Note: the PDK is modified. The flow below ran on ASAP7 with modified .lib files, in which the cells' delays, pin capacitances and power were randomly rescaled. The results are therefore not those of the original ASAP7. The other PDK files (.lef, .gds, wire RC) are unchanged.

`config.mk`:
```
export PLATFORM = asap7
export DESIGN_NAME = control_unit_pipe_flat
export DESIGN_NICKNAME = d
export VERILOG_FILES = /design/src/rtl/riscv_ctrl_pkg.sv /design/src/rtl/control_unit_pipe_if.sv /design/src/rtl/control_unit_pipe_main_decoder.sv /design/src/rtl/control_unit_pipe.sv /design/src/flat_wrapper.sv
export SDC_FILE = /design/constraint.sdc
export NUM_CORES = 1
export LEC_CHECK = 0
export ABC_AREA = 1
export BUFFER_PORTS_ARGS = -buffer_cell BUFx3_ASAP7_75t_R
export CELL_PAD_IN_SITES_DETAIL_PLACEMENT = 1
export CELL_PAD_IN_SITES_GLOBAL_PLACEMENT = 1
export CORE_ASPECT_RATIO = 0.7
export CORE_MARGIN = 1
export CORE_UTILIZATION = 45
export CORNER = WC
export DETAILED_ROUTE_END_ITERATION = 12
export PLACE_DENSITY = 0.85
export SLEW_MARGIN = 30
export SYNTH_ARGS = -nofsm -noshare
export SYNTH_HDL_FRONTEND = slang
export SYNTH_HIERARCHICAL = 1
export SYNTH_MINIMUM_KEEP_SIZE = 0
export SYNTH_SLANG_ARGS = --single-unit
export WC_NLDM_LIB_FILES = /design/modified/asap7sc7p5t_AO_RVT_SS_nldm_211120.lib /design/modified/asap7sc7p5t_INVBUF_RVT_SS_nldm_220122.lib /design/modified/asap7sc7p5t_OA_RVT_SS_nldm_211120.lib /design/modified/asap7sc7p5t_SIMPLE_RVT_SS_nldm_211120.lib /design/modified/asap7sc7p5t_SEQ_RVT_SS_nldm_220123.lib
```
`constraint.sdc`:
```
# times in ps, capacitances in fF
create_clock -name i_clk -period 600 [get_ports i_clk]
set_input_delay 60 -clock i_clk [delete_from_list [all_inputs] [get_ports i_clk]]
set_output_delay 60 -clock i_clk [all_outputs]
set_load 10 [all_outputs]
```
`src/rtl/riscv_ctrl_pkg.sv`:
```
// Shared definitions for the RISC-V decode-stage control unit.
// Holds opcode and funct7 constants, ALU select codes, result-source
// encodings, the MUL/DIV sequencer state enum and the func3 -> ALU helper.
package riscv_ctrl_pkg;

    localparam logic [6:0] OP_R      = 7'b0110011;
    localparam logic [6:0] OP_I      = 7'b0010011;
    localparam logic [6:0] OP_LOAD   = 7'b0000011;
    localparam logic [6:0] OP_STORE  = 7'b0100011;
    localparam logic [6:0] OP_BRANCH = 7'b1100011;
    localparam logic [6:0] OP_JAL    = 7'b1101111;
    localparam logic [6:0] OP_JALR   = 7'b1100111;
    localparam logic [6:0] OP_LUI    = 7'b0110111;

    localparam logic [6:0] F7_BASE   = 7'b0000000;
    localparam logic [6:0] F7_ALT    = 7'b0100000;
    localparam logic [6:0] F7_MULDIV = 7'b0000001;

    localparam logic [3:0] ALU_ADD   = 4'b0000;
    localparam logic [3:0] ALU_SUB   = 4'b0001;
    localparam logic [3:0] ALU_SLT   = 4'b0010;
    localparam logic [3:0] ALU_SLTU  = 4'b0011;
    localparam logic [3:0] ALU_SLL   = 4'b0100;
    localparam logic [3:0] ALU_SRL   = 4'b0101;
    localparam logic [3:0] ALU_SRA   = 4'b0110;
    localparam logic [3:0] ALU_AND   = 4'b1000;
    localparam logic [3:0] ALU_OR    = 4'b1001;
    localparam logic [3:0] ALU_XOR   = 4'b1010;
    localparam logic [3:0] ALU_PASSB = 4'b1111;

    localparam logic [1:0] RES_ALU    = 2'b00;
    localparam logic [1:0] RES_MEM    = 2'b01;
    localparam logic [1:0] RES_PC4    = 2'b10;
    localparam logic [1:0] RES_MULDIV = 2'b11;

    typedef enum logic {
        ST_IDLE    = 1'b0,
        ST_MD_WAIT = 1'b1
    } ctrl_state_t;

    // alt selects SUB/SRA; it only has an effect for func3 000 and 101.
    function automatic logic [3:0] alu_from_f3(input logic [2:0] f3, input logic alt);
        logic [3:0] sel;
        case (f3)
            3'b000:  sel = alt ? ALU_SUB : ALU_ADD;
            3'b001:  sel = ALU_SLL;
            3'b010:  sel = ALU_SLT;
            3'b011:  sel = ALU_SLTU;
            3'b100:  sel = ALU_XOR;
            3'b101:  sel = alt ? ALU_SRA : ALU_SRL;
            3'b110:  sel = ALU_OR;
            default: sel = ALU_AND;
        endcase
        return sel;
    endfunction

endpackage

```
`src/rtl/control_unit_pipe_if.sv`:
```
// Bus between decode/execute pipeline logic and the control unit.
// Carries the decode-stage instruction fields, the E-stage pipeline
// controls, the ID/EX control bundle and the MUL/DIV start/done/ack/abort
// handshake. master = pipeline side, slave = control unit.
interface control_unit_pipe_if #(
    parameter int ALUSEL_W = 4
);
    logic                valid_d;
    logic [6:0]          opcode;
    logic [2:0]          func3;
    logic [6:0]          func7;
    logic [4:0]          rd_d;
    logic                stall_e;
    logic                flush_e;
    logic                muldiv_done;

    logic                muldiv_start;
    logic                muldiv_ack;
    logic                muldiv_abort;
    logic                stall_d;
    logic                valid_e;
    logic                regwrite_e;
    logic                memwrite_e;
    logic                alusrc_e;
    logic                jump_e;
    logic                branch_e;
    logic                illegal_e;
    logic [1:0]          resultsrc_e;
    logic [ALUSEL_W-1:0] alusel_e;
    logic [2:0]          branchop_e;
    logic [4:0]          rd_e;

    modport master (
        output valid_d, opcode, func3, func7, rd_d, stall_e, flush_e, muldiv_done,
        input  muldiv_start, muldiv_ack, muldiv_abort, stall_d,
        input  valid_e, regwrite_e, memwrite_e, alusrc_e, jump_e, branch_e,
        input  illegal_e, resultsrc_e, alusel_e, branchop_e, rd_e
    );

    modport slave (
        input  valid_d, opcode, func3, func7, rd_d, stall_e, flush_e, muldiv_done,
        output muldiv_start, muldiv_ack, muldiv_abort, stall_d,
        output valid_e, regwrite_e, memwrite_e, alusrc_e, jump_e, branch_e,
        output illegal_e, resultsrc_e, alusel_e, branchop_e, rd_e
    );
endinterface

```
`src/rtl/control_unit_pipe_main_decoder.sv`:
```
// Purely combinational RV32I (+ optional M) main decoder.
// Ports: i_opcode/i_func3/i_func7 instruction fields in; o_* control
// bundle out, plus o_is_muldiv flagging a legal M-extension op.
module main_decoder
    import riscv_ctrl_pkg::*;
#(
    parameter int ALUSEL_W  = 4,
    parameter bit EN_MULDIV = 1'b1,
    parameter bit EN_JUMP   = 1'b1
) (
    input  logic [6:0]          i_opcode,
    input  logic [2:0]          i_func3,
    input  logic [6:0]          i_func7,
    output logic                o_regwrite,
    output logic                o_memwrite,
    output logic                o_alusrc,
    output logic                o_jump,
    output logic                o_branch,
    output logic                o_illegal,
    output logic [1:0]          o_resultsrc,
    output logic [ALUSEL_W-1:0] o_alusel,
    output logic [2:0]          o_branchop,
    output logic                o_is_muldiv
);

    logic w_bad;

    always_comb begin
        o_regwrite  = 1'b0;
        o_memwrite  = 1'b0;
        o_alusrc    = 1'b0;
        o_jump      = 1'b0;
        o_branch    = 1'b0;
        o_illegal   = 1'b0;
        o_resultsrc = RES_ALU;
        o_alusel    = ALUSEL_W'(ALU_ADD);
        o_branchop  = 3'b000;
        o_is_muldiv = 1'b0;
        w_bad       = 1'b0;

        case (i_opcode)
            OP_R: begin
                o_regwrite = 1'b1;
                if (i_func7 == F7_BASE) begin
                    o_alusel = ALUSEL_W'(alu_from_f3(i_func3, 1'b0));
                end else if (i_func7 == F7_ALT) begin
                    o_alusel = ALUSEL_W'(alu_from_f3(i_func3, 1'b1));
                end else if (EN_MULDIV && (i_func7 == F7_MULDIV)) begin
                    o_is_muldiv = 1'b1;
                    o_resultsrc = RES_MULDIV;
                end else begin
                    w_bad    = 1'b1;
                    o_alusel = ALUSEL_W'(alu_from_f3(i_func3, 1'b0));
                end
            end
            OP_I: begin
                o_alusrc   = 1'b1;
                o_regwrite = 1'b1;
                // addi has no func7; only the shift encodings borrow it.
                o_alusel   = ALUSEL_W'(alu_from_f3(i_func3,
                                 (i_func3 == 3'b101) && (i_func7 == F7_ALT)));
                if ((i_func3 == 3'b001) && (i_func7 != F7_BASE))
                    w_bad = 1'b1;
                if ((i_func3 == 3'b101) && (i_func7 != F7_BASE) && (i_func7 != F7_ALT))
                    w_bad = 1'b1;
            end
            OP_LOAD: begin
                o_alusrc    = 1'b1;
                o_resultsrc = RES_MEM;
                o_regwrite  = 1'b1;
            end
            OP_STORE: begin
                o_alusrc   = 1'b1;
                o_memwrite = 1'b1;
            end
            OP_BRANCH: begin
                o_alusel   = ALUSEL_W'(ALU_SUB);
                o_branch   = 1'b1;
                o_branchop = i_func3;
                if ((i_func3 == 3'b010) || (i_func3 == 3'b011))
                    w_bad = 1'b1;
            end
            OP_JAL: begin
                if (EN_JUMP) begin
                    o_jump      = 1'b1;
                    o_resultsrc = RES_PC4;
                    o_regwrite  = 1'b1;
                end else begin
                    w_bad = 1'b1;
                end
            end
            OP_JALR: begin
                if (EN_JUMP) begin
                    o_jump      = 1'b1;
                    o_alusrc    = 1'b1;
                    o_resultsrc = RES_PC4;
                    o_regwrite  = 1'b1;
                end else begin
                    w_bad = 1'b1;
                end
            end
            OP_LUI: begin
                o_alusel   = ALUSEL_W'(ALU_PASSB);
                o_alusrc   = 1'b1;
                o_regwrite = 1'b1;
            end
            default: w_bad = 1'b1;
        endcase

        // Illegal ops keep their other decoded fields but must never
        // modify architectural state.
        if (w_bad) begin
            o_illegal   = 1'b1;
            o_regwrite  = 1'b0;
            o_memwrite  = 1'b0;
            o_is_muldiv = 1'b0;
        end
    end

endmodule

```
`src/rtl/control_unit_pipe.sv`:
```
// Decode-stage control unit: main decoder, ID/EX control register with
// stall/flush, and the MUL/DIV start/done/ack/abort sequencer.
// Ports: i_clk, i_reset (synchronous, active high); bus (slave modport)
// carrying decode fields, stall_e/flush_e, MUL/DIV handshake and the
// registered E-stage control bundle.
//
// state      | meaning
// -----------+-----------------------------------------------------
// ST_IDLE    | no MUL/DIV in flight; decode flows normally
// ST_MD_WAIT | MUL/DIV launched; decode held until done is accepted
module control_unit_pipe
    import riscv_ctrl_pkg::*;
#(
    parameter int ALUSEL_W  = 4,
    parameter bit EN_MULDIV = 1'b1,
    parameter bit EN_JUMP   = 1'b1
) (
    input  logic                i_clk,
    input  logic                i_reset,
    control_unit_pipe_if.slave  bus
);

    logic                w_dec_regwrite, w_dec_memwrite, w_dec_alusrc;
    logic                w_dec_jump, w_dec_branch, w_dec_illegal, w_dec_is_muldiv;
    logic [1:0]          w_dec_resultsrc;
    logic [ALUSEL_W-1:0] w_dec_alusel;
    logic [2:0]          w_dec_branchop;

    main_decoder #(
        .ALUSEL_W  (ALUSEL_W),
        .EN_MULDIV (EN_MULDIV),
        .EN_JUMP   (EN_JUMP)
    ) u_dec (
        .i_opcode    (bus.opcode),
        .i_func3     (bus.func3),
        .i_func7     (bus.func7),
        .o_regwrite  (w_dec_regwrite),
        .o_memwrite  (w_dec_memwrite),
        .o_alusrc    (w_dec_alusrc),
        .o_jump      (w_dec_jump),
        .o_branch    (w_dec_branch),
        .o_illegal   (w_dec_illegal),
        .o_resultsrc (w_dec_resultsrc),
        .o_alusel    (w_dec_alusel),
        .o_branchop  (w_dec_branchop),
        .o_is_muldiv (w_dec_is_muldiv)
    );

    ctrl_state_t r_state, w_state_nxt;
    logic [4:0]  r_md_rd;
    logic        w_start, w_ack, w_abort, w_stall_d;

    always_comb begin
        w_state_nxt = r_state;
        w_start     = 1'b0;
        w_ack       = 1'b0;
        w_abort     = 1'b0;
        w_stall_d   = 1'b0;
        case (r_state)
            ST_IDLE: begin
                // Hold decode on an M-op even when E cannot accept the
                // launch yet, so the op is not lost.
                if (bus.valid_d && w_dec_is_muldiv) begin
                    w_stall_d = 1'b1;
                    if (!bus.stall_e && !bus.flush_e) begin
                        w_start     = 1'b1;
                        w_state_nxt = ST_MD_WAIT;
                    end
                end
            end
            ST_MD_WAIT: begin
                w_stall_d = 1'b1;
                if (bus.flush_e) begin
                    w_abort     = 1'b1;
                    w_state_nxt = ST_IDLE;
                end else if (bus.muldiv_done && !bus.stall_e) begin
                    w_ack       = 1'b1;
                    w_stall_d   = 1'b0;
                    w_state_nxt = ST_IDLE;
                end
            end
            default: w_state_nxt = ST_IDLE;
        endcase
    end

    // Reset suppresses every handshake pulse, including from MD_WAIT.
    assign bus.muldiv_start = w_start   & ~i_reset;
    assign bus.muldiv_ack   = w_ack     & ~i_reset;
    assign bus.muldiv_abort = w_abort   & ~i_reset;
    assign bus.stall_d      = w_stall_d & ~i_reset;

    always_ff @(posedge i_clk) begin
        if (i_reset) begin
            r_state <= ST_IDLE;
            r_md_rd <= 5'd0;
        end else begin
            r_state <= w_state_nxt;
            if (w_start)
                r_md_rd <= bus.rd_d;
        end
    end

    logic                w_nxt_valid, w_nxt_regwrite, w_nxt_memwrite, w_nxt_alusrc;
    logic                w_nxt_jump, w_nxt_branch, w_nxt_illegal;
    logic [1:0]          w_nxt_resultsrc;
    logic [ALUSEL_W-1:0] w_nxt_alusel;
    logic [2:0]          w_nxt_branchop;
    logic [4:0]          w_nxt_rd;

    always_comb begin
        w_nxt_valid     = 1'b0;
        w_nxt_regwrite  = 1'b0;
        w_nxt_memwrite  = 1'b0;
        w_nxt_alusrc    = 1'b0;
        w_nxt_jump      = 1'b0;
        w_nxt_branch    = 1'b0;
        w_nxt_illegal   = 1'b0;
        w_nxt_resultsrc = RES_ALU;
        w_nxt_alusel    = '0;
        w_nxt_branchop  = 3'b000;
        w_nxt_rd        = 5'd0;
        if (w_ack) begin
            // Completed MUL/DIV writes back from the MUL/DIV result port.
            w_nxt_valid     = 1'b1;
            w_nxt_regwrite  = 1'b1;
            w_nxt_resultsrc = RES_MULDIV;
            w_nxt_rd        = r_md_rd;
        end else if (bus.valid_d && !w_stall_d) begin
            w_nxt_valid     = 1'b1;
            w_nxt_regwrite  = w_dec_regwrite;
            w_nxt_memwrite  = w_dec_memwrite;
            w_nxt_alusrc    = w_dec_alusrc;
            w_nxt_jump      = w_dec_jump;
            w_nxt_branch    = w_dec_branch;
            w_nxt_illegal   = w_dec_illegal;
            w_nxt_resultsrc = w_dec_resultsrc;
            w_nxt_alusel    = w_dec_alusel;
            w_nxt_branchop  = w_dec_branchop;
            w_nxt_rd        = bus.rd_d;
        end
    end

    logic                r_valid_e, r_regwrite_e, r_memwrite_e, r_alusrc_e;
    logic                r_jump_e, r_branch_e, r_illegal_e;
    logic [1:0]          r_resultsrc_e;
    logic [ALUSEL_W-1:0] r_alusel_e;
    logic [2:0]          r_branchop_e;
    logic [4:0]          r_rd_e;

    always_ff @(posedge i_clk) begin
        if (i_reset || bus.flush_e) begin
            r_valid_e     <= 1'b0;
            r_regwrite_e  <= 1'b0;
            r_memwrite_e  <= 1'b0;
            r_alusrc_e    <= 1'b0;
            r_jump_e      <= 1'b0;
            r_branch_e    <= 1'b0;
            r_illegal_e   <= 1'b0;
            r_resultsrc_e <= 2'b00;
            r_alusel_e    <= '0;
            r_branchop_e  <= 3'b000;
            r_rd_e        <= 5'd0;
        end else if (!bus.stall_e) begin
            r_valid_e     <= w_nxt_valid;
            r_regwrite_e  <= w_nxt_regwrite;
            r_memwrite_e  <= w_nxt_memwrite;
            r_alusrc_e    <= w_nxt_alusrc;
            r_jump_e      <= w_nxt_jump;
            r_branch_e    <= w_nxt_branch;
            r_illegal_e   <= w_nxt_illegal;
            r_resultsrc_e <= w_nxt_resultsrc;
            r_alusel_e    <= w_nxt_alusel;
            r_branchop_e  <= w_nxt_branchop;
            r_rd_e        <= w_nxt_rd;
        end
    end

    assign bus.valid_e     = r_valid_e;
    assign bus.regwrite_e  = r_regwrite_e;
    assign bus.memwrite_e  = r_memwrite_e;
    assign bus.alusrc_e    = r_alusrc_e;
    assign bus.jump_e      = r_jump_e;
    assign bus.branch_e    = r_branch_e;
    assign bus.illegal_e   = r_illegal_e;
    assign bus.resultsrc_e = r_resultsrc_e;
    assign bus.alusel_e    = r_alusel_e;
    assign bus.branchop_e  = r_branchop_e;
    assign bus.rd_e        = r_rd_e;

endmodule

```
`src/flat_wrapper.sv`:
```
// flat-port wrapper written by rule: the top's interface ports become plain ports
module control_unit_pipe_flat import riscv_ctrl_pkg::*;
#(
    parameter int ALUSEL_W  = 4,
    parameter bit EN_MULDIV = 1'b1,
    parameter bit EN_JUMP   = 1'b1
)
  (i_clk, i_reset, bus_valid_d, bus_opcode, bus_func3, bus_func7, bus_rd_d, bus_stall_e, bus_flush_e, bus_muldiv_done, bus_muldiv_start, bus_muldiv_ack, bus_muldiv_abort, bus_stall_d, bus_valid_e, bus_regwrite_e, bus_memwrite_e, bus_alusrc_e, bus_jump_e, bus_branch_e, bus_illegal_e, bus_resultsrc_e, bus_alusel_e, bus_branchop_e, bus_rd_e);
  control_unit_pipe_if #(.ALUSEL_W(ALUSEL_W)) bus_i ();
  input  logic i_clk;
  input  logic i_reset;
  input wire logic [$bits(bus_i.valid_d)-1:0] bus_valid_d;
  input wire logic [$bits(bus_i.opcode)-1:0] bus_opcode;
  input wire logic [$bits(bus_i.func3)-1:0] bus_func3;
  input wire logic [$bits(bus_i.func7)-1:0] bus_func7;
  input wire logic [$bits(bus_i.rd_d)-1:0] bus_rd_d;
  input wire logic [$bits(bus_i.stall_e)-1:0] bus_stall_e;
  input wire logic [$bits(bus_i.flush_e)-1:0] bus_flush_e;
  input wire logic [$bits(bus_i.muldiv_done)-1:0] bus_muldiv_done;
  output wire logic [$bits(bus_i.muldiv_start)-1:0] bus_muldiv_start;
  output wire logic [$bits(bus_i.muldiv_ack)-1:0] bus_muldiv_ack;
  output wire logic [$bits(bus_i.muldiv_abort)-1:0] bus_muldiv_abort;
  output wire logic [$bits(bus_i.stall_d)-1:0] bus_stall_d;
  output wire logic [$bits(bus_i.valid_e)-1:0] bus_valid_e;
  output wire logic [$bits(bus_i.regwrite_e)-1:0] bus_regwrite_e;
  output wire logic [$bits(bus_i.memwrite_e)-1:0] bus_memwrite_e;
  output wire logic [$bits(bus_i.alusrc_e)-1:0] bus_alusrc_e;
  output wire logic [$bits(bus_i.jump_e)-1:0] bus_jump_e;
  output wire logic [$bits(bus_i.branch_e)-1:0] bus_branch_e;
  output wire logic [$bits(bus_i.illegal_e)-1:0] bus_illegal_e;
  output wire logic [$bits(bus_i.resultsrc_e)-1:0] bus_resultsrc_e;
  output wire logic [$bits(bus_i.alusel_e)-1:0] bus_alusel_e;
  output wire logic [$bits(bus_i.branchop_e)-1:0] bus_branchop_e;
  output wire logic [$bits(bus_i.rd_e)-1:0] bus_rd_e;
  assign bus_i.valid_d = bus_valid_d;
  assign bus_i.opcode = bus_opcode;
  assign bus_i.func3 = bus_func3;
  assign bus_i.func7 = bus_func7;
  assign bus_i.rd_d = bus_rd_d;
  assign bus_i.stall_e = bus_stall_e;
  assign bus_i.flush_e = bus_flush_e;
  assign bus_i.muldiv_done = bus_muldiv_done;
  assign bus_muldiv_start = bus_i.muldiv_start;
  assign bus_muldiv_ack = bus_i.muldiv_ack;
  assign bus_muldiv_abort = bus_i.muldiv_abort;
  assign bus_stall_d = bus_i.stall_d;
  assign bus_valid_e = bus_i.valid_e;
  assign bus_regwrite_e = bus_i.regwrite_e;
  assign bus_memwrite_e = bus_i.memwrite_e;
  assign bus_alusrc_e = bus_i.alusrc_e;
  assign bus_jump_e = bus_i.jump_e;
  assign bus_branch_e = bus_i.branch_e;
  assign bus_illegal_e = bus_i.illegal_e;
  assign bus_resultsrc_e = bus_i.resultsrc_e;
  assign bus_alusel_e = bus_i.alusel_e;
  assign bus_branchop_e = bus_i.branchop_e;
  assign bus_rd_e = bus_i.rd_e;
  control_unit_pipe #(.ALUSEL_W(ALUSEL_W), .EN_MULDIV(EN_MULDIV), .EN_JUMP(EN_JUMP)) u_core (.i_clk(i_clk), .i_reset(i_reset), .bus(bus_i));
endmodule
```
`asap7_excerpts/config.mk`:
```
# From asap7/config.mk (excerpt)
# A value set with ?= is a default, which the design's own settings replace.
export DONT_USE_CELLS          = *x1p*_ASAP7* *xp*_ASAP7*
export DONT_USE_CELLS          += SDF* ICG*
export MIN_ROUTING_LAYER       ?= M2
export MIN_CLK_ROUTING_LAYER   ?= M4
export MAX_ROUTING_LAYER       ?= M7
```
`asap7_excerpts/tech.lef`:
```
# From asap7/lef/asap7_tech_1x_201209.lef (excerpt)
LAYER M2
  TYPE ROUTING ;
  DIRECTION HORIZONTAL ;
  WIDTH 0.018 ;
  PITCH 0.045 0.036 ;
END M2
LAYER M3
  TYPE ROUTING ;
  DIRECTION VERTICAL ;
  PITCH 0.036 ;
  WIDTH 0.018 ;
END M3
LAYER M4
  TYPE ROUTING ;
  DIRECTION HORIZONTAL ;
  PITCH 0.048 ;
  WIDTH 0.024 ;
END M4
LAYER M5
  TYPE ROUTING ;
  DIRECTION VERTICAL ;
  PITCH 0.048 ;
  WIDTH 0.024 ;
END M5
LAYER M6
  TYPE ROUTING ;
  DIRECTION HORIZONTAL ;
  PITCH 0.064 ;
  WIDTH 0.032 ;
END M6
LAYER M7
  TYPE ROUTING ;
  DIRECTION VERTICAL ;
  PITCH 0.064 ;
  WIDTH 0.032 ;
  TYPE ROUTING ;
  DIRECTION VERTICAL ;
END M7
# From asap7/lef/asap7sc7p5t_28_R_1x_220121a.lef (excerpt)
SITE asap7sc7p5t
  CLASS CORE ;
  SIZE 0.054 BY 0.270 ;
END asap7sc7p5t
```
`asap7_excerpts/setRC.tcl`:
```
# From asap7/setRC.tcl (excerpt)
# Resistance in kohm and capacitance in fF, per um of wire. Final timing uses extracted values instead.
set_layer_rc -layer M2 -resistance 4.62311E-02 -capacitance 1.84542E-01
set_layer_rc -layer M3 -resistance 3.63251E-02 -capacitance 1.53955E-01
set_layer_rc -layer M4 -resistance 2.03083E-02 -capacitance 1.89434E-01
set_layer_rc -layer M5 -resistance 1.93005E-02 -capacitance 1.71593E-01
set_layer_rc -layer M6 -resistance 1.18619E-02 -capacitance 1.76146E-01
set_layer_rc -layer M7 -resistance 1.25311E-02 -capacitance 1.47030E-01
set_wire_rc -signal -resistance 3.23151E-02 -capacitance 1.73323E-01
set_wire_rc -clock -resistance 5.13971E-02 -capacitance 1.44549E-01
```
`asap7_excerpts/modified/cells.lib`:
```
/* modified .lib: these are not the original PDK's values */
/* An excerpt, not the whole library; the values are the modified ones that the flow read. Cells:
   for some kinds of gate, the type with the most total area after synthesis (run 1). It also covers
   part of the worst setup path after synthesis (run 1). Some of that path's arcs have their delay
   table, with only the index points near the path's slews and loads. The other tables are samples,
   cut to their first index points. Units and nominal conditions, the same in each file, are given
   once. Everything else is left out. */
/* /design/modified/asap7sc7p5t_AO_RVT_SS_nldm_211120.lib (modified) */
library (asap7sc7p5t_AO_RVT_SS_nldm_211120) {
  delay_model : table_lookup;
  capacitive_load_unit (1,ff);
  leakage_power_unit : "1pW";
  time_unit : "1ps";
  voltage_unit : "1V";
  nom_voltage : 0.63;
  lu_table_template (delay_template_7x7_x1) {
    variable_1 : input_net_transition;
    variable_2 : total_output_net_capacitance;
  }
  power_lut_template (power_template_7x7_x1) {
    variable_1 : input_transition_time;
    variable_2 : total_output_net_capacitance;
  }
  cell (AOI21x1_ASAP7_75t_R) {
    area : 0.11664;
    leakage_power () {
      value : 1844.95;
    }
    pin (Y) {
      direction : output;
      function : "(!A1 * !B) + (!A2 * !B)";
      timing () {
        related_pin : "A1";
        timing_sense : negative_unate;
        timing_type : combinational;
        cell_rise (delay_template_7x7_x1) {
          index_1 ("5, 10");
          index_2 ("0.36, 0.72");
          values ( \
            "10.9605, 13.1975", \
            "12.0424, 14.2956" \
          );
        }
      }
      internal_power () {
        related_pin : "B";
        when : "(!A1 * !A2)";
        rise_power (power_template_7x7_x1) {
          index_1 ("5, 10, 20");
          index_2 ("0.36, 0.72");
          values ( \
            "0.148482, 0.150301", \
            "0.145924, 0.146888", \
            "0.14297, 0.14392" \
          );
        }
      }
    }
    pin (A1) {
      direction : input;
      capacitance : 1.22505;
    }
    pin (A2) {
      direction : input;
      capacitance : 1.05357;
    }
    pin (B) {
      direction : input;
      capacitance : 1.26896;
    }
  }
}
/* /design/modified/asap7sc7p5t_INVBUF_RVT_SS_nldm_220122.lib (modified) */
library (asap7sc7p5t_INVBUF_RVT_SS_nldm_211120) {
  lu_table_template (delay_template_7x7_x1) {
    variable_1 : input_net_transition;
    variable_2 : total_output_net_capacitance;
  }
  cell (BUFx2_ASAP7_75t_R) {
    area : 0.0729;
    leakage_power () {
      value : 1621.87;
    }
    pin (Y) {
      direction : output;
      function : "A";
      timing () {
        related_pin : "A";
        timing_sense : positive_unate;
        timing_type : combinational;
        cell_rise (delay_template_7x7_x1) {
          index_1 ("5, 10");
          index_2 ("1.44, 2.88");
          values ( \
            "24.4071, 29.7048", \
            "26.3042, 31.6256" \
          );
        }
      }
    }
    pin (A) {
      direction : input;
      capacitance : 0.643255;
    }
  }
  cell (INVx1_ASAP7_75t_R) {
    area : 0.04374;
    leakage_power () {
      value : 643.514;
    }
    pin (Y) {
      direction : output;
      function : "!A";
      timing () {
        related_pin : "A";
        timing_sense : negative_unate;
        timing_type : combinational;
        cell_rise (delay_template_7x7_x1) {
          index_1 ("20, 40, 80");
          index_2 ("0.72, 1.44");
          values ( \
            "15.9705, 21.0302", \
            "21.1761, 28.1675", \
            "28.0664, 37.8016" \
          );
        }
      }
    }
    pin (A) {
      direction : input;
      capacitance : 0.81606;
    }
  }
}
/* /design/modified/asap7sc7p5t_OA_RVT_SS_nldm_211120.lib (modified) */
library (asap7sc7p5t_OA_RVT_SS_nldm_211120) {
  lu_table_template (delay_template_7x7_x1) {
    variable_1 : input_net_transition;
    variable_2 : total_output_net_capacitance;
  }
  cell (OAI21x1_ASAP7_75t_R) {
    area : 0.11664;
    leakage_power () {
      value : 2252.87;
    }
    pin (Y) {
      direction : output;
      function : "(!A1 * !A2) + (!B)";
      timing () {
        related_pin : "A1";
        timing_sense : negative_unate;
        timing_type : combinational;
        cell_rise (delay_template_7x7_x1) {
          index_1 ("5, 10");
          index_2 ("0.72, 1.44, 2.88");
          values ( \
            "13.2986, 17.4137, 25.5174", \
            "14.5402, 18.6357, 26.7977" \
          );
        }
      }
    }
    pin (A1) {
      direction : input;
      capacitance : 1.36756;
    }
    pin (A2) {
      direction : input;
      capacitance : 1.16291;
    }
    pin (B) {
      direction : input;
      capacitance : 1.55285;
    }
  }
}
/* /design/modified/asap7sc7p5t_SIMPLE_RVT_SS_nldm_211120.lib (modified) */
library (asap7sc7p5t_SIMPLE_RVT_SS_nldm_211120) {
  lu_table_template (delay_template_7x7_x1) {
    variable_1 : input_net_transition;
    variable_2 : total_output_net_capacitance;
  }
  power_lut_template (power_template_7x7_x1) {
    variable_1 : input_transition_time;
    variable_2 : total_output_net_capacitance;
  }
  cell (AND2x6_ASAP7_75t_R) {
    area : 0.17496;
    pin (Y) {
      direction : output;
      function : "(A * B)";
      timing () {
        related_pin : "A";
        timing_sense : positive_unate;
        timing_type : combinational;
        cell_rise (delay_template_7x7_x1) {
          index_1 ("20, 40");
          index_2 ("5.76, 11.52");
          values ( \
            "34.3402, 40.9836", \
            "38.8662, 45.4854" \
          );
        }
      }
    }
    pin (A) {
      direction : input;
      capacitance : 1.11395;
    }
    pin (B) {
      direction : input;
      capacitance : 1.07002;
    }
  }
  cell (AND3x1_ASAP7_75t_R) {
    area : 0.08748;
    leakage_power () {
      value : 919.758;
    }
    pin (Y) {
      direction : output;
      function : "(A * B * C)";
      timing () {
        related_pin : "C";
        timing_sense : positive_unate;
        timing_type : combinational;
        cell_rise (delay_template_7x7_x1) {
          index_1 ("20, 40, 80, 160");
          index_2 ("5.76, 11.52");
          values ( \
            "63.8434, 96.4172", \
            "67.1694, 99.7498", \
            "73.1073, 105.716", \
            "81.8818, 114.825" \
          );
        }
      }
    }
    pin (A) {
      direction : input;
      capacitance : 0.641942;
    }
    pin (B) {
      direction : input;
      capacitance : 0.598026;
    }
    pin (C) {
      direction : input;
      capacitance : 0.597101;
    }
  }
  cell (AND3x2_ASAP7_75t_R) {
    area : 0.10206;
    pin (Y) {
      direction : output;
      function : "(A * B * C)";
      timing () {
        related_pin : "C";
        timing_sense : positive_unate;
        timing_type : combinational;
        cell_rise (delay_template_7x7_x1) {
          index_1 ("20, 40, 80");
          index_2 ("1.44, 2.88");
          values ( \
            "39.3962, 45.2444", \
            "42.8133, 48.53", \
            "48.8208, 54.7393" \
          );
        }
      }
    }
    pin (A) {
      direction : input;
      capacitance : 0.64124;
    }
    pin (B) {
      direction : input;
      capacitance : 0.596094;
    }
    pin (C) {
      direction : input;
      capacitance : 0.6344;
    }
  }
  cell (NAND2x1_ASAP7_75t_R) {
    area : 0.08748;
    leakage_power () {
      value : 734.328;
    }
    pin (Y) {
      direction : output;
      function : "(!A) + (!B)";
      timing () {
        related_pin : "B";
        timing_sense : negative_unate;
        timing_type : combinational;
        cell_fall (delay_template_7x7_x1) {
          index_1 ("20, 40, 80");
          index_2 ("0.72, 1.44, 2.88");
          values ( \
            "13.2427, 16.8016, 22.9625", \
            "17.0935, 21.9806, 29.674", \
            "21.881, 28.5848, 39.2232" \
          );
        }
      }
      internal_power () {
        related_pin : "B";
        rise_power (power_template_7x7_x1) {
          index_1 ("5, 10");
          index_2 ("0.72, 1.44");
          values ( \
            "0.126964, 0.130935", \
            "0.121749, 0.126722" \
          );
        }
      }
    }
    pin (A) {
      direction : input;
      capacitance : 0.860156;
    }
    pin (B) {
      direction : input;
      capacitance : 0.859733;
    }
  }
  cell (NAND2x2_ASAP7_75t_R) {
    area : 0.1458;
    pin (Y) {
      direction : output;
      function : "(!A) + (!B)";
      timing () {
        related_pin : "B";
        timing_sense : negative_unate;
        timing_type : combinational;
        cell_fall (delay_template_7x7_x1) {
          index_1 ("20, 40");
          index_2 ("1.44, 2.88, 5.76");
          values ( \
            "13.431, 16.9737, 23.1844", \
            "17.2577, 22.1758, 29.8212" \
          );
        }
      }
    }
    pin (A) {
      direction : input;
      capacitance : 1.66583;
    }
    pin (B) {
      direction : input;
      capacitance : 1.77718;
    }
  }
  cell (NOR2x1_ASAP7_75t_R) {
    area : 0.08748;
    leakage_power () {
      value : 1054.97;
    }
    pin (Y) {
      direction : output;
      function : "(!A * !B)";
      timing () {
        related_pin : "A";
        timing_sense : negative_unate;
        timing_type : combinational;
        cell_rise (delay_template_7x7_x1) {
          index_1 ("5, 10, 20");
          index_2 ("0.72, 1.44, 2.88");
          values ( \
            "15.6181, 20.8262, 31.1287", \
            "17.446, 22.6928, 33.0376", \
            "20.6105, 25.8964, 36.3042" \
          );
        }
      }
    }
    pin (A) {
      direction : input;
      capacitance : 1.23167;
    }
    pin (B) {
      direction : input;
      capacitance : 1.25191;
    }
  }
  cell (OR4x1_ASAP7_75t_R) {
    area : 0.10206;
    leakage_power () {
      value : 785.042;
    }
    pin (Y) {
      direction : output;
      function : "(A) + (B) + (C) + (D)";
      timing () {
        related_pin : "A";
        timing_sense : positive_unate;
        timing_type : combinational;
        cell_rise (delay_template_7x7_x1) {
          index_1 ("5, 10");
          index_2 ("0.72, 1.44");
          values ( \
            "18.5599, 23.2581", \
            "20.3641, 25.0632" \
          );
        }
      }
    }
    pin (A) {
      direction : input;
      capacitance : 0.626006;
    }
    pin (B) {
      direction : input;
      capacitance : 0.576164;
    }
    pin (C) {
      direction : input;
      capacitance : 0.571614;
    }
    pin (D) {
      direction : input;
      capacitance : 0.593189;
    }
  }
}
/* /design/modified/asap7sc7p5t_SEQ_RVT_SS_nldm_220123.lib (modified) */
library (asap7sc7p5t_SEQ_RVT_SS_nldm_220123) {
  lu_table_template (delay_template_7x7) {
    variable_1 : input_net_transition;
    variable_2 : total_output_net_capacitance;
  }
  power_lut_template (passive_power_template_7x1) {
    variable_1 : input_transition_time;
  }
  cell (DFFHQNx1_ASAP7_75t_R) {
    area : 0.2916;
    leakage_power () {
      value : 4187.16;
    }
    pin (QN) {
      direction : output;
      function : "IQN";
      timing () {
        related_pin : "CLK";
        timing_sense : non_unate;
        timing_type : rising_edge;
        cell_rise (delay_template_7x7) {
          index_1 ("5, 10");
          index_2 ("0.72, 1.44");
          values ( \
            "53.048, 58.9317", \
            "54.4394, 60.3191" \
          );
        }
      }
    }
    pin (CLK) {
      direction : input;
      capacitance : 0.607428;
      internal_power () {
        when : "(!D * !QN)";
        fall_power (passive_power_template_7x1) {
          index_1 ("5, 10, 20");
          values ( \
            "0.315911, 0.314439, 0.311571" \
          );
        }
      }
    }
    pin (D) {
      direction : input;
      capacitance : 0.713627;
    }
    ff (IQN,IQNN) {
      clocked_on : "CLK";
      next_state : "!D";
    }
  }
}
```
The following results are with the modified .lib, not the original.
Word level (Yosys, flattened, before mapping)
Index checks and enable logic that the tools add are counted.
{"block": "word_totals", "register_bits": 27, "input_bits": 28, "output_inout_bits": 25, "elab_cells": 126}
{"block": "classes", "eq_ne": 17, "mux": 70, "n_bitwise": 6, "reduce_logical": 20}
{"op": "$pmux W4 S7", "count": 3}
{"op": "$mux W1", "count": 46}
{"op": "$eq A7 B6 Y1 const B", "count": 4}
{"op": "$eq A7 B7 Y1 const B", "count": 3}
{"op": "$mux W4", "count": 5}
{"op": "$pmux W4 S4", "count": 1}
{"op": "$mux W2", "count": 6}
{"op": "$mux W5", "count": 2}
{"op": "$reduce_or A5 Y1", "count": 2}
{"op": "$eq A3 B3 Y1 const B", "count": 3}
{"op": "$mux W3", "count": 3}
{"op": "$logic_and A1 B1 Y1", "count": 8}
{"op": "$eq A7 B1 Y1 const B", "count": 1}
{"op": "$eq A7 B2 Y1 const B", "count": 1}
{"op": "$eq A7 B5 Y1 const B", "count": 1}
{"op": "$logic_not A7 Y1", "count": 1}
{"op": "$ne A7 B6 Y1 const B", "count": 1}
{"op": "$reduce_bool A7 Y1", "count": 1}
{"op": "$eq A3 B2 Y1 const B", "count": 2}
{"op": "$pmux W2 S3", "count": 1}
{"op": "$reduce_or A6 Y1", "count": 1}
{"op": "$and A1 B1 Y1", "count": 4}
{"op": "$pmux W1 S2", "count": 2}
{"op": "$pmux W1 S4", "count": 1}
{"op": "other kinds (6)", "count": 10}

Depth between registers and ports, before layout
Gate-level depths: netlist (run 1).
{"block": "logic_depth", "word_depth": 13, "ltp_mapped": 12, "mapped_depth_nobuf": 11}

Cells and area by module
The synthesis (run 1) kept the hierarchy.
{"module": "control_unit_pipe", "instances": 1, "cells_each": 175, "area_per_inst_um2": 21.097, "seq_area_each_um2": 7.873}
{"module": "main_decoder", "instances": 1, "cells_each": 96, "area_per_inst_um2": 9.287, "seq_area_each_um2": 0.000}

Least setup slack after synthesis (run 1)
Ideal clock, no wire load.
{"block": "synth_path", "path_type": "input -> output", "start": "input bus_opcode[0]", "end": "output bus_stall_d", "t_arrival_ps": 359.0, "required_ps": 540.0, "setup_slack_ps": 181.0, "path_stages": 8, "path_buffers": 0, "cell_sequence": "AND2x2 > AND2x6 > NAND2x2 > INVx1 > AND3x2 > NAND2x1 > NAND2x1 > AND3x1"}
{"block": "synth_between", "elab_chain_cells": 8, "elab_cells_between_ends": 16, "classes_between": "eq/ne (8); mux (5); bitwise (1); reduce/logical (2)"}
{"item": "start, declared", "line": "flat_wrapper.sv:13", "source": "input wire logic [$bits(bus_i.opcode)-1:0] bus_opcode;"}
{"item": "$eq A7 B6 Y1, or another cell as far along", "line": "control_unit_pipe_main_decoder.sv:41", "source": "case (i_opcode)"}
{"item": "$reduce_or A5 Y1 (no line)"}
{"item": "$pmux W1 S4", "line": "control_unit_pipe_main_decoder.sv:41"}
{"item": "$mux W1 (*)", "line": "control_unit_pipe_main_decoder.sv:112", "source": "if (w_bad) begin"}
{"item": "named net u_core.w_dec_is_muldiv", "line": "control_unit_pipe.sv:24", "source": "logic w_dec_jump, w_dec_branch, w_dec_illegal, w_dec_is_muldiv;"}
{"item": "$logic_and A1 B1 Y1 (*)", "line": "control_unit_pipe.sv:63", "source": "if (bus.valid_d && w_dec_is_muldiv) begin"}
{"item": "$mux W1 (*)", "line": "control_unit_pipe.sv:63"}
{"item": "$pmux W1 S2 (*)", "line": "control_unit_pipe.sv:59", "source": "case (r_state)"}
{"item": "$and A1 B1 Y1 (*)", "line": "control_unit_pipe.sv:90", "source": "assign bus.stall_d = w_stall_d & ~i_reset;"}
{"item": "end, declared", "line": "flat_wrapper.sv:23", "source": "output wire logic [$bits(bus_i.stall_d)-1:0] bus_stall_d;"}
The timed path passes the listed nets; every way through them passes the cells marked *.

Worst setup path in the final report (run 1)
{"block": "layout_path", "start": "register u_core.r_state", "end": "output bus_stall_d"}
{"block": "layout_between", "elab_chain_cells": 3}
{"item": "start, declared", "line": "control_unit_pipe.sv:49", "source": "ctrl_state_t r_state, w_state_nxt;"}
{"item": "start signal, assigned", "line": "control_unit_pipe.sv:97", "source": "r_state <= w_state_nxt;"}
{"item": "$not A1 Y1", "line": "control_unit_pipe.sv:59"}
{"item": "$pmux W1 S2 (*)", "line": "control_unit_pipe.sv:59"}
{"item": "$and A1 B1 Y1 (*)", "line": "control_unit_pipe.sv:90"}
Mark *: on every way between the ends. The rest lies on a longest branch, timed or not.

Use of the excerpt's cells after synthesis (run 1)
{"cell": "DFFHQNx1", "count": 27, "total_area_um2": 7.873}
{"cell": "NAND2x1", "count": 64, "total_area_um2": 5.599}
{"cell": "AOI21x1", "count": 26, "total_area_um2": 3.033}
{"cell": "INVx1", "count": 47, "total_area_um2": 2.056}
{"cell": "AND3x1", "count": 14, "total_area_um2": 1.225}
{"cell": "OAI21x1", "count": 10, "total_area_um2": 1.166}
{"cell": "NOR2x1", "count": 9, "total_area_um2": 0.787}
{"cell": "NAND2x2", "count": 5, "total_area_um2": 0.729}
{"cell": "AND3x2", "count": 3, "total_area_um2": 0.306}
{"cell": "BUFx2", "count": 3, "total_area_um2": 0.219}
{"cell": "AND2x6", "count": 1, "total_area_um2": 0.175}
{"cell": "OR4x1", "count": 1, "total_area_um2": 0.102}
{"cell": "other types (15)", "count": 61, "total_area_um2": 7.115}
{"cell": "total", "count": 271, "total_area_um2": 30.385}

Slew, load and delay along the worst setup path after synthesis (run 1)
Ideal clock, no wire load.
{"block": "synth_path_start", "path_type": "input -> output", "input_arrival_ps": 60.0}
{"cell": "AND2x2", "pins": "A -> Y", "edge_in_out": "rise -> rise", "in_slew_ps": 0.0, "load_fF": 2.40, "arc_delay_ps": 27.0, "t_out_ps": 87.0}
{"cell": "AND2x6", "pins": "A -> Y", "edge_in_out": "rise -> rise", "in_slew_ps": 22.0, "load_fF": 8.79, "arc_delay_ps": 38.3, "t_out_ps": 125.3}
{"cell": "NAND2x2", "pins": "B -> Y", "edge_in_out": "rise -> fall", "in_slew_ps": 27.3, "load_fF": 2.86, "arc_delay_ps": 18.8, "t_out_ps": 144.1}
{"cell": "INVx1", "pins": "A -> Y", "edge_in_out": "fall -> rise", "in_slew_ps": 21.2, "load_fF": 1.34, "arc_delay_ps": 20.8, "t_out_ps": 164.8}
{"cell": "AND3x2", "pins": "C -> Y", "edge_in_out": "rise -> rise", "in_slew_ps": 26.3, "load_fF": 1.49, "arc_delay_ps": 40.7, "t_out_ps": 205.5}
{"cell": "NAND2x1", "pins": "B -> Y", "edge_in_out": "rise -> fall", "in_slew_ps": 20.4, "load_fF": 2.11, "arc_delay_ps": 19.8, "t_out_ps": 225.3}
{"cell": "NAND2x1", "pins": "B -> Y", "edge_in_out": "fall -> rise", "in_slew_ps": 24.9, "load_fF": 3.79, "arc_delay_ps": 38.4, "t_out_ps": 263.7}
{"cell": "AND3x1", "pins": "C -> Y", "edge_in_out": "rise -> rise", "in_slew_ps": 68.3, "load_fF": 10.00, "arc_delay_ps": 95.4, "t_out_ps": 359.0}
{"block": "synth_path_end", "t_arrival_ps": 359.0, "required_ps": 540.0, "setup_slack_ps": 181.0}

The following results are with the modified .lib, not the original.
==> results of run 1 <==
## cell type report
type | count | area, µm² | share of cell area [%]
Clock buffer | 3 | 0.219 | 0.590
Clock inverter | 1 | 0.0875 | 0.236
Inverter | 53 | 2.43 | 6.57
Multi-Input combinational cell | 185 | 19.6 | 52.8
Sequential cell | 27 | 7.87 | 21.3
Tap cell | 50 | 1.46 | 3.94
Timing Repair Buffer | 62 | 5.42 | 14.6
## registers in the layout (all words and copies together) (netlist names), 2 cells and up
| register | count |
|---|---|
| u_core/r_md_rd | 5 |
| u_core/bus.resultsrc_e | 2 |
| u_core/bus.branchop_e | 3 |
| u_core/bus.alusel_e | 4 |
| u_core/bus.rd_e | 5 |
## logic make-up after synthesis
group | count (synthesis)
simple gates | 126
buf+inv | 59
compound gates | 59
flops | 27
## worst max-delay path by stage
| stage | end | cells past startpoint |
|---|---|---|
| final | bus_stall_d | 4 |
| after floorplan | bus_stall_d | 8 |
| after global routing | bus_stall_d | 4 |
| after global placement | u_core/bus.branchop_e[1] | 12 |
| after CTS | bus_stall_d | 4 |
| after detailed placement | u_core/bus.illegal_e | 12 |
## per-stage QoR
step                      area, µm²  setup WS [ps]  utilization (%)  power [µW]
after floorplan                30.4            181                -        42.1
after global placement         35.9            142             54.5        47.1
after detailed placement       36.2            136             54.9        47.6
after CTS                      37.0            115             56.2        67.2
after global routing           37.0            102             56.2        68.8
final                          37.0            114             56.2        66.5
## cells in the mapped netlist (3+ instances only)
cell and number:
NAND3x1 14, AOI21x1 26, AND3x2 3, NOR2x1 9
DFFHQNx1 27, AO21x1 7, AND3x1 14, BUFx2 3
OA21x2 10, NAND2x1 64, AND2x2 10, NAND2x2 5
INVx2 5, OAI21x1 10, INVx1 47
## critical path, cell delays in order (launching register included)
cell	delay [ps]
DFFHQNx1	99
NOR2x2	58
NAND2x1	77
AND3x1	53
BUFx3	48
## power by group through the flow
stage | logic, µW | clock network [µW] | registers [µW]
floorplan | 11.2 | 0 | 30.8
global placement | 16.3 | 0 | 30.8
detailed placement | 16.7 | 0 | 30.9
CTS | 17.2 | 20.3 | 29.8
global route | 18.0 | 21.0 | 29.8
finish | 17.0 | 19.7 | 29.8
## metal layers
layer	routed length, µm	up-vias	global-route usage (%)
M7	0	-	0
M4	53	30	2.29
M3	249	113	12.8
M6	0	0	0
M5	22	0	1.71
M2	268	1173	18.1
M1	-	971	-
## layout by cell type, fill, tap and decap left out, types with 6 or more instances in the layout
cell type | synthesis | final
AOI21x1 | 26 | 26
AND3x1 | 14 | 14
DFFHQNx1 | 27 | 27
BUFx3 | 2 | 52
INVx1 | 47 | 46
BUFx2 | 3 | 11
NAND2x1 | 64 | 64
AO21x1 | 7 | 7
OAI21x1 | 10 | 10
NOR2x1 | 9 | 9
AND2x2 | 10 | 10
NAND3x1 | 14 | 14
INVx2 | 5 | 6
OA21x2 | 10 | 10
## what timing repair did
| item | 4_1_cts | 5_1_grt |
|---|---|---|
| hold buffers | 7 | 0 |
| hold endpoints to repair | 6 | 0 |
| setup endpoints to repair | 0 | 0 |
| gates resized for setup | 0 | 0 |
==> summary.md, run 1 <==
| Metric | Value |
|---|---|
| Outcome | `finished clean` |
| Critical path type | `flop to output pin` |
| Mean Syn Cell Area | `0.112 µm²` |
| Worst Skew | `8.77 ps` |
| Hold slack | `21.5 ps` |
| CP Capture Type | `output pin` |
| Non-filler cells, final | `381` |
| Max VDD drop | `0.978 mV` |
| WP data required | `540 ps` |
| Clock power frac | `29.6%` |
| Critical Path AT | `426 ps` |
| Slew headroom | `42.1%` |
| Vias in the first global route | `2285` |
| H-tree Lvls | `1` |
| GR Util All Layers | `7.16%` |
| CTS sink count | `27` |
| Hold crit path type | `input pin to flop` |
| Fillers | `529` |
| Final Cycle Share | `80.9%` |
| DP Wirelength | `500 µm` |
| Initial cell density of the core | `46.1%` |
| Routed length per instance | `1.56 µm` |
| Asr flop ratio synth | `0%` |
| Worst r2r dst | `u_core/bus.rd_e[1]` |
| Pint | `37.4 µW` |
| Max Cap Viol | `0` |
| CTS tree | `built` |
| Ys Warns | `34` |
| DRC | `0` |
| Gpl congestion | `around 0.53` |
| Post-synth top area cell | `DFFHQNx1` |
| Number of distinct library cells after synthesis | `27` |
| Die area | `105 µm²` |
| P&R area growth vs syn | `21.9%` |
| Core Area | `66.0 µm²` |
| Inserted Clock Buffers | `3` |
| CTS clock-pin slew for the worst setup and hold paths | `96 ps` |
| Post-route ant nets | `0` |
| Via count | `roughly 2300` |
| Endpoint, Worst Hold | `u_core/bus.valid_e` |
| Synth top area share | `~26%` |
| Total wire length | `594 µm` |
| Finish-stage setup viols | `0` |
| Maximum number of pins on one net before global-route repair | `21` |
| Pleak | `0.446 µW` |
| RSZ-0062 raised after global routing | `no` |
| Setup_tns | `0 ps` |
| Grt total ovfl | `0` |
| I/O pin total | `53` |
| Number of synthesized register bits | `27` |
| Sw power | `28.6 µW` |
| Hold Fails Final Rpt | `0` |
| Nets@finish | `360` |
| Site row count | `25` |
| Minimum clock period | `486 ps` |
| Share of cells above drive strength 1 | `33.2%` |
| Reg2reg setup slack | `~260 ps` |
| Hold Startpoint | `bus_flush_e` |
| Sw frac | `43.1%` |
| Netlist Area Pre-Place | `30.4 µm²` |
| Worst R2R Start | `u_core/r_state` |
| F_max | `about 2100 MHz` |
| Die X | `11.8 µm` |
| Synthesized Nets | `299` |
| PwrDens | `1790 nW/µm²` |
| Comb pwr share | `25.6%` |
| Clock Latency Late Sink | `87 ps` |
| Worst slew pin tran | `around 190 ps` |
| Reg power frac | `44.8%` |
| Area share of and/or/nand/nor cells after synthesis | `about 42%` |
| CTS Buffer Depth | `2` |
| Synth Instances | `271` |
| Cell count after placement | `370` |
| Die Y | `8.88 µm` |
| Setup crit start | `u_core/r_state` |
| Pre-antenna DRT Iters | `2` |
| Worst Hold Path Cells | `3` |
| Port bufs | `52` |
| Largest family of logic cells by synthesized area | `simple AND/OR/NAND/NOR gates` |
| Post-synth top flop | `DFFHQNx1` |
| First-pass GRT wire length | `990 µm` |
| Compound-Gate Fraction of Synth Area | `21.9%` |
| Postcts setup bufs | `0` |
| Post-synthesis sequential area ratio | `between 20% and 30%` |
| Critical Path Source Type | `flop` |
| Xor and xnor area share after synthesis | `0%` |
| R2R depth | `5` |
| Via density | `6.00` |
| Initial DRC count | `35` |
| Critical-path maximum fanout | `8` |
| # diodes | `0` |
| Slew Viols, Final | `0` |
| Adder-cell share of the synthesized area | `0%` |
| Largest cells by area after synthesis | `DFFHQNx1 26%, NAND2x1 18%, AOI21x1 10%` |
| Root Buffer | `BUFx2` |
No activity file was read; power rests on OpenSTA's default activity.
==> run 2, diff against run 1 <==
--- a/config.mk
+++ b/config.mk
@@ -11,10 +11,10 @@
 export CELL_PAD_IN_SITES_GLOBAL_PLACEMENT = 1
 export CORE_ASPECT_RATIO = 0.7
 export CORE_MARGIN = 1
-export CORE_UTILIZATION = 45
+export CORE_UTILIZATION = 42
 export CORNER = WC
 export DETAILED_ROUTE_END_ITERATION = 12
-export PLACE_DENSITY = 0.85
+export PLACE_DENSITY = 0.8
 export SLEW_MARGIN = 30
 export SYNTH_ARGS = -nofsm -noshare
 export SYNTH_HDL_FRONTEND = slang
==> constraint.sdc (replaced) <==
# times in ps, capacitances in fF
create_clock -name i_clk -period 455 [get_ports i_clk]
set_input_delay 45.5 -clock i_clk [delete_from_list [all_inputs] [get_ports i_clk]]
set_output_delay 45.5 -clock i_clk [all_outputs]
set_load 10 [all_outputs]
The following results are with the modified .lib, not the original.
==> run 2 against run 1 <==
  * Register-to-register slack lost 150 ps
  * Core utilization shrank 3.1 points
  * Cell area grew 1.5%
  * Count of clock-buffer cells in the layout is the same
  * Flip-flop and latch count is the same
  * Critical path type unchanged
  * Power grew 33%
==> summary.md, run 2 (synthesis results as in run 1) <==
| Metric | Value |
|---|---|
| Outcome | `finished clean` |
| Die area | `111 µm²` |
| Max VDD drop | `1.04 mV` |
| Comb pwr share | `25.8%` |
| Die Y | `9.12 µm` |
| Most frequent cells in the layout | `63 x NAND2x1, 53 x BUFx3, 46 x INVx1, 27 x DFFHQNx1, 26 x AOI21x1` |
| Commonest non-fill, non-tap cell in the layout | `NAND2x1` |
| Initial DRC count | `30` |
| Non-filler cells, final | `388` |
| CTS tree | `built` |
| Share of cells above drive strength 1 | `34.5%` |
| M2 Routed Length | `288 µm` |
| Critical path type | `flop to output pin` |
| Root Buffer | `BUFx2` |
| Grt total ovfl | `0` |
| GR Util All Layers | `7.08%` |
| Worst Hold Path Cells | `4` |
| Worst Skew | `roughly 10 ps` |
| Worst R2R Start | `u_core/r_state` |
| F_max | `2280 MHz` |
| Critical Path, Cell by Cell | `NOR2x2 -> NAND2x2 -> AND3x1 -> BUFx3` |
| Reg power frac | `44.3%` |
| DRC | `0` |
| Worst slew pin tran | `187 ps` |
| Max Cap Viol | `0` |
| Vias in the first global route | `2270` |
| Setup_tns | `0 ps` |
| Maximum number of pins on one net before global-route repair | `20` |
| Critical Path Source Type | `flop` |
| Inserted Clock Buffers | `3` |
| Pleak | `0.454 µW` |
| Hold crit path type | `input pin to flop` |
| Hold Startpoint | `bus_rd_d[2]` |
| WP data required | `410 ps` |
| Fillers | `550` |
| # diodes | `0` |
| Pre-antenna DRT Iters | `2` |
| Clock Latency Late Sink | `89 ps` |
| Worst path top cell family by delay | `simple AND/OR/NAND/NOR gates` |
| Worst r2r dst | `u_core/bus.alusel_e[3]` |
| Worst path slowest cell | `DFFHQNx1` |
| Finish-stage setup viols | `0` |
| Routed length per instance | `1.59 µm` |
| R2R depth | `7` |
| DP Wirelength | `521 µm` |
| Crit path buf inv count | `1` |
| Via count | `2363` |
| CTS sink count | `27` |
| Pint | `just under 50 µW` |
| CP Capture Type | `output pin` |
| Sw power | `38.5 µW` |
| PwrDens | `2350 nW/µm²` |
| Cell count after placement | `~370` |
| Critical-path maximum fanout | `8` |
| Maximum single-stage delay on the critical path | `roughly 96 ps` |
| Minimum clock period | `439 ps` |
| Slew headroom | `41.6%` |
| M3 wire len | `261 µm` |
| Die X | `around 12 µm` |
| Site row count | `26` |
| Hold Fails Final Rpt | `0` |
| Detail Route M4 WL | `just over 40 µm` |
| CTS clock-pin slew for the worst setup and hold paths | `95 ps` |
| Total wire length | `between 600 and 700 µm` |
| Core Area | `about 71 µm²` |
| First-pass GRT wire length | `1030 µm` |
| Via density | `6.09` |
| H-tree Lvls | `1` |
| RSZ-0062 raised after global routing | `no` |
| Slew Viols, Final | `0` |
| Hold slack | `7.27 ps` |
| Clock power frac | `29.9%` |
| CTS Buffer Depth | `2` |
| P&R area growth vs syn | `23.8%` |
| Initial cell density of the core | `a little over two fifths` |
| Nets@finish | `365` |
| Critical Path AT | `394 ps` |
| Post-route ant nets | `0` |
| Port bufs | `52` |
| Gpl congestion | `0.568` |
| Reg2reg setup slack | `110 ps` |
| Endpoint, Worst Hold | `u_core/r_md_rd[2]` |
| Final Cycle Share | `96.6%` |
| I/O pin total | `53` |
| Sw frac | `43.4%` |
==> run 2: power groups by stage <==
stage	logic [µW]	registers, µW	clock network (µW)
floorplan	14.7	40.6	0
CTS	23.0	39.2	27.0
global route	24.1	39.3	28.3
global placement	21.6	40.7	0
finish	22.9	39.2	26.4
detailed placement	22.3	40.7	0
==> run 2: worst max-delay path by stage <==
stage	startpoint	to	cells after the start
2_1_floorplan	bus_opcode[0]	u_core/bus.alusel_e[1]	11
3_3_place_gp	bus_func7[1]	u_core/bus.branch_e	13
3_5_place_dp	bus_opcode[0]	u_core/bus.alusel_e[2]	12
4_1_cts	u_core/r_state	bus_stall_d	4
5_1_grt	u_core/r_state	bus_stall_d	4
6_report	u_core/r_state	bus_stall_d	4
==> run 2: tightest hold or removal path, delay by kind of cell <==
family / cells / cell delay [ps]
buffers and inverters: 3 / 67
AOI/OAI and AO/OA: 1 / 14
==> run 2: routing by layer <==
| metal | GRT usage (%) | share of wire, % | up-vias |
|---|---|---|---|
| M7 | 0 | 0 | - |
| M5 | 1.90 | 4.2 | 0 |
| M4 | 1.97 | 6.6 | 30 |
| M2 | 17.7 | 47 | 1255 |
| M1 | - | - | 981 |
| M6 | 0 | 0 | 0 |
| M3 | 12.8 | 42 | 97 |
==> run 2: metrics by stage <==
step	area (µm²)	setup WS, ps	power (µW)	utilization [%]
after floorplan	30.4	52.5	55.3	-
after global placement	36.1	27.5	62.2	50.9
after detailed placement	36.5	20.1	63.0	51.5
after CTS	37.5	2.51	89.3	52.9
after global routing	37.6	4.19	91.8	53.1
final	37.6	15.5	88.5	53.1
==> run 2: layout make-up <==
| class | count | area, µm² | area share (%) |
|---|---|---|---|
| Clock buffer | 3 | 0.219 | 0.581 |
| Multi-Input combinational cell | 185 | 19.6 | 52.1 |
| Clock inverter | 1 | 0.0875 | 0.233 |
| Tap cell | 52 | 1.52 | 4.03 |
| Timing Repair Buffer | 67 | 5.88 | 15.6 |
| Inverter | 53 | 2.43 | 6.47 |
| Sequential cell | 27 | 7.87 | 20.9 |
==> run 2: what timing repair did <==
| action | 4_1_cts | 5_1_grt |
|---|---|---|
| endpoints found under the hold margin | 8 | 0 |
| gates resized for setup | 1 | 0 |
| setup buffers | 0 | 2 |
| hold buffers | 8 | 0 |
| endpoints found under the setup margin | 1 | 1 |
| pin swaps | 0 | 1 |
==> run 3, diff against run 2 <==
--- a/config.mk
+++ b/config.mk
@@ -11,10 +11,11 @@
 export CELL_PAD_IN_SITES_GLOBAL_PLACEMENT = 1
 export CORE_ASPECT_RATIO = 0.7
 export CORE_MARGIN = 1
-export CORE_UTILIZATION = 42
+export CORE_UTILIZATION = 43
 export CORNER = WC
+export CTS_BUF_LIST = BUFx2_ASAP7_75t_R BUFx4_ASAP7_75t_R BUFx8_ASAP7_75t_R
 export DETAILED_ROUTE_END_ITERATION = 12
-export PLACE_DENSITY = 0.8
+export PLACE_DENSITY = 0.82
 export SLEW_MARGIN = 30
 export SYNTH_ARGS = -nofsm -noshare
 export SYNTH_HDL_FRONTEND = slang
The following results are with the modified .lib, not the original.
==> run 3 against run 2 <==
  * Flip-flop and latch count stayed put
  * Routed wire length stayed put
  * Critical path depth stayed put
  * Power is 0.76% higher
  * Final cell count is 0.52% lower
  * Die area is 1.9% lower
  * Largest cell class unchanged
==> summary.md, run 3 (synthesis results as in run 1) <==
| Metric | Value |
|---|---|
| First-pass GRT wire length | `a little over 1000 µm` |
| CTS sink count | `27` |
| Worst slew pin tran | `156 ps` |
| Post-route ant nets | `0` |
| Post-layout util | `55.7%` |
| CTS Buffer Depth | `2` |
| I/O pin total | `53` |
| Die X | `12.0 µm` |
| Max VDD drop | `0.893 mV` |
| Reg2reg setup slack | `143 ps` |
| Critical path type | `flop to output pin` |
| Initial cell density of the core | `between 40% and 50%` |
| Outcome | `finished clean` |
| Pre-antenna DRT Iters | `3` |
| WP data required | `410 ps` |
| PwrDens | `2370 nW/µm²` |
| CTS tree | `built` |
| Grt total ovfl | `0` |
| DP Wirelength | `524 µm` |
| Hold Fails Final Rpt | `0` |
| Most frequent cells in the layout | `63 x NAND2x1, 53 x BUFx3, 46 x INVx1, 27 x DFFHQNx1, 26 x AOI21x1` |
| Port bufs | `52` |
| Root Buffer | `BUFx2` |
| Setup_tns | `0 ps` |
| Minimum clock period | `439 ps` |
| Pre-CTS setup slack | `21.7 ps` |
| Critical Path Source Type | `flop` |
| Finish-stage setup viols | `0` |
| DRC | `0` |
| Final worst-path setup slack | `16.1 ps` |
| CP Capture Type | `output pin` |
| Gpl congestion | `around 0.55` |
| Critical Path AT | `393 ps` |
| Pleak | `0.453 µW` |
| CTS clock-pin slew for the worst setup and hold paths | `98 ps` |
| Clock Latency Late Sink | `about 91 ps` |
| Die area | `roughly 110 µm²` |
| Worst Hold Path Cells | `3` |
| F_max | `about 2300 MHz` |
| GR Util All Layers | `7.35%` |
| R2R depth | `6` |
| Dpl cell area | `between 30 and 40 µm²` |
| Register Area | `7.87 µm²` |
| Site row count | `25` |
| Commonest non-fill, non-tap cell in the layout | `NAND2x1` |
| Final Instance Area | `37.6 µm²` |
| Hold crit path type | `input pin to flop` |
| Initial DRC count | `35` |
| Endpoint, Worst Hold | `u_core/bus.valid_e` |
| Critical-path maximum fanout | `8` |
| Maximum number of pins on one net before global-route repair | `20` |
| Hold Startpoint | `bus_flush_e` |
| Total wire length | `617 µm` |
| Fillers | `approximately 540` |
| Worst r2r dst | `u_core/bus.alusel_e[3]` |
| Vias in the first global route | `2294` |
| Max Cap Viol | `0` |
| Multi-input logic area | `19.6 µm²` |
| Worst R2R Start | `u_core/r_state` |
| Slew Viols, Final | `0` |
| Inserted Clock Buffers | `3` |
| Die Y | `9.03 µm` |
| Final Cycle Share | `roughly 96%` |
| Via count | `between 2000 and 2500` |
| P&R area growth vs syn | `23.6%` |
| Slew headroom | `51.2%` |
| Via density | `approximately 6` |
| Core Area | `67.4 µm²` |
| H-tree Lvls | `1` |
| RSZ-0062 raised after global routing | `no` |
| Routed length per instance | `around 1.6 µm` |
| Nets@finish | `between 300 and 400` |
| # diodes | `0` |
| Worst Skew | `9.17 ps` |
| Share of cells above drive strength 1 | `34.5%` |
## run 3: cell counts in the layout (fill, tap and decap cells not counted)
No cell type changed its count.
## run 3: worst max-delay path, cell delays in order (launching register included)
cell	delay, ps
DFFHQNx1	98
NOR2x2	58
NAND2x2	55
AND3x1	43
BUFx3	47
## run 3: how the worst max path moves through the flow
stage,from,end,slack (ps),cells after the start
6_report,u_core/r_state,bus_stall_d,16,4
5_1_grt,u_core/r_state,bus_stall_d,1,4
4_1_cts,u_core/r_state,bus_stall_d,11,4
3_5_place_dp,bus_opcode[0],u_core/bus.alusel_e[3],22,12
3_3_place_gp,bus_opcode[0],u_core/bus.alusel_e[3],28,12
2_1_floorplan,bus_opcode[0],u_core/bus.alusel_e[1],53,11
## run 3: power by group
part,switching (µW),internal [µW]
clock network,23.0,3.96
registers,0.130,39.0
logic,15.9,6.70
total,39.1,49.7
## run 3: layer usage
layer,global-route usage (%),up-vias,wire [µm]
M6,0,0,0
M2,18.6,1199,291
M4,2.50,28,49
M1,-,981,-
M3,12.4,93,249
M5,2.33,0,27
M7,0,-,0
## run 3: cell type report
| class | instances | area share, % |
|---|---|---|
| clock inverter | 1 | 0.233 |
| tap | 50 | 3.88 |
| clock buffer | 3 | 0.582 |
| timing repair buffer | 67 | 15.6 |
| multi-input combinational | 185 | 52.2 |
| sequential | 27 | 21.0 |
| inverter | 53 | 6.48 |
## run 3: what timing repair did
item / in CTS / in global routing
hold buffers: 8 / 0
setup endpoints to repair: 1 / 1
setup buffers: 0 / 1
resized for setup: 1 / 0
endpoints found under the hold margin: 8 / 0
## run 3: through the flow
stage	hold WS [ps]	cells	power [µW]
2_1_floorplan	40.3	271	55.3
3_3_place_gp	68.9	370	62.2
3_5_place_dp	68.9	373	63.1
4_1_cts	2.55	385	89.5
5_1_grt	1.07	386	92.0
6_report	4.19	386	89.2
